<file path="config.mk">
export PLATFORM = asap7
export DESIGN_NAME = data_mem_responder
export DESIGN_NICKNAME = d
export VERILOG_FILES = /design/src/rtl/data_mem_responder.sv
export SDC_FILE = /design/constraint.sdc
export NUM_CORES = 2
export LEC_CHECK = 0
export ABC_AREA = 1
export BUFFER_PORTS_ARGS = -buffer_cell BUFx2_ASAP7_75t_R
export CORE_AREA = 1 1 57.4 57.6
export CORNER = WC
export CTS_CLUSTER_SIZE = 10
export DETAILED_ROUTE_END_ITERATION = 6
export DIE_AREA = 0 0 58.4 58.6
export PLACE_DENSITY = 0.82
export SETUP_SLACK_MARGIN = 30.0
export SLEW_MARGIN = 25
export SYNTH_ARGS = -nofsm -noshare
export SYNTH_HDL_FRONTEND = slang
export SYNTH_SLANG_ARGS = --single-unit
</file>
<file path="constraint.sdc">
# times in ps, capacitances in fF
create_clock -name clk -period 790 [get_ports clk]
set_input_delay 39.5 -clock clk [delete_from_list [all_inputs] [get_ports clk]]
set_output_delay 39.5 -clock clk [all_outputs]
set_load 2 [all_outputs]
</file>
<file path="src/rtl/data_mem_responder.sv">
`default_nettype none
// ============================================================================
// Module      : data_mem_responder
// Description : Single-outstanding load/store responder backed by a
//               little-endian doubleword memory with fixed response latency.
// Revision    : 1.0 - initial release
// ============================================================================
module data_mem_responder #(
    parameter int LATENCY = 2,
    parameter int DEPTH   = 32
) (
    input  logic        clk,
    input  logic        reset,
    input  logic        req_valid,
    output logic        req_ready,
    input  logic        req_we,
    input  logic [63:0] req_addr,
    input  logic [1:0]  req_size,
    input  logic        req_unsigned,
    input  logic [63:0] req_wdata,
    output logic        rsp_valid,
    input  logic        rsp_ready,
    output logic [63:0] rsp_rdata,
    output logic        rsp_err
);

    localparam int         c_idx_w    = $clog2(DEPTH);
    localparam logic [3:0] c_cnt_init = 4'(LATENCY - 1);

    typedef enum logic [1:0] {
        IDLE = 2'd0,
        WAIT = 2'd1,
        RESP = 2'd2
    } state_t;

    state_t      r_state;
    state_t      w_state_next;
    logic [3:0]  r_cnt;
    logic        r_we;
    logic        r_uns;
    logic [1:0]  r_size;
    logic [63:0] r_addr;
    logic [63:0] r_wdata;
    logic [63:0] r_rdata;
    logic        r_err;
    logic [63:0] r_mem [DEPTH];

    logic        w_accept;
    logic        w_enter_resp;
    logic        w_op_we;
    logic        w_op_uns;
    logic [1:0]  w_op_size;
    logic [63:0] w_op_addr;
    logic [63:0] w_op_wdata;
    logic [c_idx_w-1:0] w_idx;
    logic        w_oor;
    logic        w_mis;
    logic        w_bad;
    logic [63:0] w_word;
    logic [63:0] w_rd_sh;
    logic [63:0] w_load_ext;
    logic [7:0]  w_size_mask;
    logic [7:0]  w_bmask;
    logic [63:0] w_wd_sh;
    logic [63:0] w_merged;

    always_ff @(posedge clk or negedge reset) begin
        if (!reset) r_state <= IDLE;
        else        r_state <= w_state_next;
    end

    always_comb begin
        w_state_next = r_state;
        req_ready    = 1'b0;
        rsp_valid    = 1'b0;
        case (r_state)
            IDLE: begin
                req_ready = reset;
                if (req_valid) w_state_next = (LATENCY == 1) ? RESP : WAIT;
            end
            WAIT: if (r_cnt == 4'd1) w_state_next = RESP;
            RESP: begin
                rsp_valid = 1'b1;
                if (rsp_ready) w_state_next = IDLE;
            end
            default: w_state_next = IDLE;
        endcase
    end

    assign w_accept     = (r_state == IDLE) && req_valid;
    assign w_enter_resp = (w_state_next == RESP) && (r_state != RESP);

    // With LATENCY=1 the commit happens on the acceptance edge, so use live inputs.
    assign w_op_we    = (r_state == IDLE) ? req_we       : r_we;
    assign w_op_uns   = (r_state == IDLE) ? req_unsigned : r_uns;
    assign w_op_size  = (r_state == IDLE) ? req_size     : r_size;
    assign w_op_addr  = (r_state == IDLE) ? req_addr     : r_addr;
    assign w_op_wdata = (r_state == IDLE) ? req_wdata    : r_wdata;

    assign w_idx  = w_op_addr[3 +: c_idx_w];
    assign w_oor  = |w_op_addr[63:3+c_idx_w];
    assign w_bad  = w_oor || w_mis;
    assign w_word = r_mem[w_idx];

    always_comb begin
        w_mis       = 1'b0;
        w_size_mask = 8'h01;
        case (w_op_size)
            2'd0: begin w_mis = 1'b0;                 w_size_mask = 8'h01; end
            2'd1: begin w_mis = w_op_addr[0];         w_size_mask = 8'h03; end
            2'd2: begin w_mis = |w_op_addr[1:0];      w_size_mask = 8'h0F; end
            default: begin w_mis = |w_op_addr[2:0];   w_size_mask = 8'hFF; end
        endcase
    end

    assign w_rd_sh = w_word >> {w_op_addr[2:0], 3'b000};

    always_comb begin
        w_load_ext = w_rd_sh;
        case (w_op_size)
            2'd0: w_load_ext = w_op_uns ? {56'd0, w_rd_sh[7:0]}
                                        : {{56{w_rd_sh[7]}}, w_rd_sh[7:0]};
            2'd1: w_load_ext = w_op_uns ? {48'd0, w_rd_sh[15:0]}
                                        : {{48{w_rd_sh[15]}}, w_rd_sh[15:0]};
            2'd2: w_load_ext = w_op_uns ? {32'd0, w_rd_sh[31:0]}
                                        : {{32{w_rd_sh[31]}}, w_rd_sh[31:0]};
            default: w_load_ext = w_rd_sh;
        endcase
    end

    assign w_bmask = w_size_mask << w_op_addr[2:0];
    assign w_wd_sh = w_op_wdata << {w_op_addr[2:0], 3'b000};

    always_comb begin
        w_merged = w_word;
        for (int b = 0; b < 8; b++) begin
            if (w_bmask[b]) w_merged[8*b +: 8] = w_wd_sh[8*b +: 8];
        end
    end

    always_ff @(posedge clk or negedge reset) begin
        if (!reset) begin
            r_cnt   <= 4'd0;
            r_we    <= 1'b0;
            r_uns   <= 1'b0;
            r_size  <= 2'd0;
            r_addr  <= 64'd0;
            r_wdata <= 64'd0;
            r_rdata <= 64'd0;
            r_err   <= 1'b0;
            for (int i = 0; i < DEPTH; i++) r_mem[i] <= 64'd0;
        end else begin
            if (w_accept) begin
                r_we    <= req_we;
                r_uns   <= req_unsigned;
                r_size  <= req_size;
                r_addr  <= req_addr;
                r_wdata <= req_wdata;
                r_cnt   <= c_cnt_init;
            end else if (r_state == WAIT) begin
                r_cnt <= r_cnt - 4'd1;
            end

            if (w_enter_resp) begin
                r_err   <= w_bad;
                r_rdata <= (!w_op_we && !w_bad) ? w_load_ext : 64'd0;
                if (w_op_we && !w_bad) r_mem[w_idx] <= w_merged;
            end else if (r_state == RESP && rsp_ready) begin
                r_rdata <= 64'd0;
                r_err   <= 1'b0;
            end
        end
    end

    assign rsp_rdata = r_rdata;
    assign rsp_err   = r_err;

endmodule
`default_nettype wire

</file>
# Yosys cells after proc, flatten, opt, wreduce, memory -nomap -nowiden
# Cells that the tools add are included.
# Widths: inputs -> output; s select.
[word_totals] register_bits=2251 output_inout_bits=67
[op_classes] addsub=1 magnitude_cmp=2 eq_ne=7 shifts=3 muxes=38 bitwise_logic=1 n_reduce_logical=17
[op_table] op="$bwmux 2048" count=1
[op_table] op="$mux 64" count=11
[op_table] op="$bmux 64 s5" count=1
[op_table] op="$demux 64 s5" count=1
[op_table] op="$pmux 64 s3" count=1
[op_table] op="$mux 8" count=8
[op_table] op="$shl 64x6->64" count=1
[op_table] op="$shr 64x6->64" count=1
[op_table] op="$reduce_or 56->1" count=1
[op_table] op="$pmux 8 s3" count=1
[op_table] op="$mux 2" count=4
[op_table] op="$mux 4" count=2
[op_table] op="$shl 8x3->8" count=1
[op_table] op="$eq 2x2->1 const B" count=3
[op_table] op="$ge 6x6->1 const B" count=1
[op_table] op="$logic_and 1x1->1" count=6
[op_table] op="$lt 6x1->1 const B" count=1
[op_table] op="$mux 1" count=6
[op_table] op="$not 5->6" count=1
[op_table] op="$pmux 2 s3" count=1
[op_table] op="$eq 2x1->1 const B" count=2
[op_table] op="$eq 4x1->1 const B" count=1
[op_table] op="$logic_not 2->1" count=2
[op_table] op="$reduce_bool 2->1" count=2
[op_table] op="8 further kinds" count=9

# Logic depth before layout (Yosys ltp)
[depth] word_depth=11 ltp_mapped=21 depth_no_buf=16

# Worst setup path after synthesis
# No wires, ideal clock.
[synth_path] path_kind="flip-flop to flip-flop" startpoint="register r_state[0]" endpoint="register r_mem[1051] in the netlist's numbering" arrival_ps=721.0 slack_ps=30.9 stages_incl_launch_ff=18 path_buffers=7 synth_period_minus_slack_ps=759.1 cell_sequence="DFFASRHQNx1 > BUFx3 > AOI21x1 > BUFx2 > NOR2x2 > NOR2x1 > BUFx3 > BUFx3 > BUFx2 > AOI22x1 > AOI21x1 > NOR2x1 > NAND2x1 > NOR2x1 > AO21x1 > BUFx2 > BUFx3 > OAI21x1"
[synth_between] elab_chain_cells=8 elab_cells_between_ends=39 cone_classes="2 x order compare; 6 x eq/ne; 2 x shift; 17 x mux; 1 x bitwise; 11 x reduce/logical"
[synth_rtl] element="from (decl)" line_no="36" source="state_t r_state;"
[synth_rtl] element="from (signal assigned)" line_no="69" source="else r_state <= w_state_next;"
[synth_rtl] element="$logic_not 2->1"
[synth_rtl] element="$mux 64 or $mux 2 (tied branches)" line_no="97, 96"
[synth_rtl] element="$not 5->6 (implied by the code), or another cell as far along" line_no="103, 167"
[synth_rtl] element="$ge 6x6->1 (implied by the code), or another cell as far along" line_no="167" source="if (w_op_we && !w_bad) r_mem[w_idx] <= w_merged;"
[synth_rtl] element="$logic_and 1x1->1 (implied by the code), or another cell as far along" line_no="167"
[synth_rtl] element="$mux 64 (implied by the code), or another cell as far along" line_no="167"
[synth_rtl] element="$demux 64 s5, or another cell as far along" line_no="167"
[synth_rtl] element="$bwmux 2048 or $reduce_and 2->1 (tied branches)"
[synth_rtl] element="to (signal, indexed assignment)" line_no="167"
[synth_rtl] element="to (decl)" line_no="46" source="logic [63:0] r_mem [DEPTH];"
# Parallel ways exist; a longest one is shown, timed or not. The select of a mux whose other input is x is not followed.
# A chain may end at the register's enable or synchronous reset.

# Final worst setup path
[layout_path] startpoint="register r_state[0]" endpoint="register r_rdata[19], in the netlist rsp_rdata[19]"
[layout_between] elab_chain_cells=11 elab_cells_between_ends=38 cone_classes="6 x eq/ne; 1 x shift; 18 x mux; 1 x bitwise; 12 x reduce/logical"
[layout_rtl] element="$logic_not 2->1"
[layout_rtl] element="$mux 64" line_no="97" source="assign w_op_addr = (r_state == IDLE) ? req_addr : r_addr;"
[layout_rtl] element="$not 5->6 (implied by the code)" line_no="103" source="assign w_word = r_mem[w_idx];"
[layout_rtl] element="$bmux 64 s5" line_no="103"
[layout_rtl] element="$mux 64 (implied by the code) (2 in a row)" line_no="103"
[layout_rtl] element="$shr 64x6->64" line_no="116" source="assign w_rd_sh = w_word >> {w_op_addr[2:0], 3'b000};"
[layout_rtl] element="$mux 64 (on tied branches)" line_no="125, 121, 123"
[layout_rtl] element="$pmux 64 s3" line_no="120" source="case (w_op_size)"
[layout_rtl] element="$mux 64" line_no="166" source="r_rdata <= (!w_op_we && !w_bad) ? w_load_ext : 64'd0;"
[layout_rtl] element="$mux 64" line_no="164" source="if (w_enter_resp) begin"
[layout_rtl] element="to (signal assigned)" line_no="166"
[layout_rtl] element="to (decl)" line_no="44" source="logic [63:0] r_rdata;"
# Parallel ways exist; a longest one is shown, timed or not. The select of a mux whose other input is x is not followed.

==> results.tsv <==
metric	value	unit
routed_wl	67100	um
number_of_nets_in_the_final_layout	17600	
setup.worst_path.start_class	register	
post_synth_main_area_contributors	DFFASRHQNx1 43%, OAI21x1 27%, INVx1 4.9%	
final-instance-count-excl-fill	18100	
wl_per_cell	3.70	um
tritoncts	built	
cts_htree_levels	5	
rr_startpoint	r_state[0]	
totalPowerFinal	0.0122	W
detailroute.via_count	163000	
tritoncts.num_buffers	263	
final_cell_mix	4586 x OAI21x1, 2251 x DFFASRHQNx1, 2251 x TIEHIx1	
synth_cells	13700	
syn_area	1960	um2
die_area	3420	um2
placed_cells_incl_taps	16900	
power_density_over_the_cells	5140	nW/um2
synth_warnings	1	
timing.reg2reg.setup_slack	-74	ps
global_route.usage.total	0.217	
dpl-instance-area	2140	um2
cpMostUsedCell	OAI21x1	
drive_above_1_share	0.185	
grt_first_pass_wirelength	89500	um
yosys_register_bits	2251	
leakage	27900	nW
finalHoldViolations	0	
final_antenna_net_count	0	
finalWeightedCongestion	0.661	
path_class	register to register	
dominantRegCellSynth	DFFASRHQNx1	
clock_transition_at_the_register_clock_pins_on_the_worst_setup_and_hold_paths_after_cts	19	ps
drt-vias-per-instance	8.98	
slowest_delay	103	ps
syn-mean-instance-area	0.143	um2
synth.top_cell.area_share	0.435	
max_freq	1.16	GHz
outcome	finished with violations	
crit_family	buffers and inverters	
mostFrequentLayoutCell	OAI21x1	
synth_to_layout_area_growth	21.0	%
synthDominantAreaCellType	DFFASRHQNx1	
worstReg2RegEnd	rsp_rdata[19]	
synth_cell_type_count	40	
worstMarginPinSlew	270	ps
r2r.worst_path.cells	21	
vdd_drop_max	4.75	mV
layout_worst_path_cycle_share	1.09	
drt_first_pass_iters	5	
rows	209	
dp_slack	-62.9	ps
core_area	3180	um2
worst_slack	-73.5	ps
synthArstFlopShare	1.00	
setup_clock_skew_after_layout	31.3	ps
clock_sink_count	2251	
final_period_minus_worst_setup_slack	864	ps
die_width	58.4	um
floorplan.die.height	58.6	um
finalSetupViolCount	2103	
timing.critical_path.arrival	998	ps
crit_path_max_fo	7	
critPathRequiredTime	925	ps
report.final.slew_viol_count	0	
ctsLongestPathBuffers	4	
num_io_pins	203	
timing.max_cap.violations	0	
number_of_drc_markers_in_iteration_0	4267	
setup.worst_path.end_class	register	
floorplan.initialDensity	0.617	
drt_drc_violations_left	0	
n_antenna_cell	0	
post_detail_place_hpwl	41900	um
setup-tns-final	-75915	ps
globalRoute.totalOverflow	0	
failed_checks	setup timing	
postLayoutCellArea	2370	um2
critPathSlowestCell	DFFASRHQNx1	
grt_pass1_vias	136000	
grt_start_max_net_pins	87	
slew-limit-headroom	0.155	
yosysSeqAreaShare	0.435	
cts_root_buffer	BUFx16f	
critical_path_buf_inv_count	7	
crit_chain	BUFx3 -> BUFx6f -> AOI21x1 -> BUFx2 -> AOI21x1 -> NAND2x1 -> BUFx3 -> NOR2x2 -> BUFx6f -> BUFx2 -> OAI21x1 -> NAND2x1 -> NOR2x1 -> AOI21x1 -> OAI21x1 -> NAND2x1 -> OAI21x1 -> BUFx3 -> AND2x6 -> AND2x2 -> OAI21x1	
clkLatencyLatePin	186	ps
rsz0062_at_grt	yes	
hold_path.class	input port to asynchronous set/reset pin	
place.port_buffers	202	
-- report_power, final --
part / total (W) / switching [W] / internal, W / leakage [nW]
sequential: 0.00171 / 0.0000877 / 0.00162 / 4100
combinational: 0.00671 / 0.00467 / 0.00202 / 21100
clock: 0.00379 / 0.00119 / 0.00259 / 2650
total: 0.0122 / 0.00595 / 0.00623 / 27900
-- per-layer routing --
| metal | global-route usage | vias up | wire length [um] |
|---|---|---|---|
| M3 | 0.438 | 21900 | 32100 |
| M1 | - | 50500 | - |
| M5 | 0.0986 | 278 | 5450 |
| M6 | 0.00224 | 50 | 221 |
| M2 | 0.444 | 86600 | 14700 |
| M7 | 0.00555 | - | 167 |
| M4 | 0.0905 | 3806 | 14400 |
-- how the worst max path moves through the flow --
stage	from	cells past startpoint	slack [ps]	end
floorplan	r_state[0]	17	31	r_mem[1051]
global placement	r_state[0]	18	-58	r_mem[14]
detailed placement	r_state[0]	17	-63	r_mem[1019]
CTS	r_state[1]	21	-29	rsp_rdata[32]
global route	r_state[0]	21	-75	rsp_rdata[53]
finish	r_state[0]	21	-74	rsp_rdata[19]
-- registers in the layout, indices dropped and copies added, names as in the netlist --
name,cells
r_mem,2048
r_addr,64
r_wdata,64
rsp_rdata,64
r_cnt,4
r_size,2
r_state,2
r_uns,1
r_we,1
rsp_err,1
-- layout make-up --
class | count | area (um2)
tap | 629 | 18.3
fill | 12600 | 805
tie | 2251 | 98.5
timing repair buffer | 2598 | 282
inverter | 2214 | 98.3
sequential | 2251 | 853
multi-input combinational | 7916 | 902
clock buffer | 268 | 113
clock inverter | 22 | 7.87
-- logic make-up after synthesis --
kind of cell           after synthesis  synth area share
and+or+nand+nor                   1388            0.0648
other                                1         0.0000223
DFF                               2251             0.435
buffers and inverters             3565             0.108
AOI/OAI and AO/OA                 6521             0.392
-- worst register-to-register path, stage delays in order (launching register included) --
cell and delay (ps):
DFFASRHQNx1 103, BUFx3 47, BUFx6f 31, AOI21x1 17, BUFx2 35, AOI21x1 26, NAND2x1 31, BUFx3 39
NOR2x2 20, BUFx6f 33, BUFx2 49, OAI21x1 32, NAND2x1 30, NOR2x1 35, AOI21x1 34, OAI21x1 23
NAND2x1 39, OAI21x1 44, BUFx3 49, AND2x6 43, AND2x2 37, OAI21x1 19
-- per-stage QoR --
step                      hold slack [ps]   util
after floorplan                      11.3      -
after global placement               76.9  0.673
after detailed placement             77.0  0.673
after CTS                           0.363  0.732
after global routing                 14.8  0.747
final                                16.8  0.747
-- cell usage after synthesis (3+ instances only) --
cell type / n
OR2x2: 39
DFFASRHQNx1: 2251
BUFx4f: 130
AND4x1: 15
INVx2: 8
BUFx3: 461
NAND3x1: 28
OAI22x1: 3
BUFx6f: 55
NOR2x1: 467
OA211x2: 9
AOI221x1: 8
OR5x1: 6
BUFx2: 689
AO22x1: 186
OR4x1: 14
AOI21x1: 587
NAND2x1: 613
AO21x1: 433
AOI211x1: 5
BUFx4: 9
AND3x1: 38
BUFx5: 7
NAND3x2: 9
OR3x1: 26
AO32x1: 6
AO221x1: 14
INVx1: 2204
NOR2x2: 6
NOR3x1: 5
AOI22x1: 606
AND5x1: 3
OAI21x1: 4586
OA21x2: 78
AND2x2: 116
-- repair_timing --
| item | CTS | global route |
|---|---|---|
| hold endpoints to repair | 466 | 5 |
| endpoints found under the setup margin | 2112 | 2112 |
| setup buffers | 37 | 124 |
| hold buffers | 688 | 1 |
| pin swaps | 39 | 127 |
| resized for setup | 273 | 496 |
| gates cloned | 13 | 76 |
No activity file was read; power rests on OpenSTA's default activity.
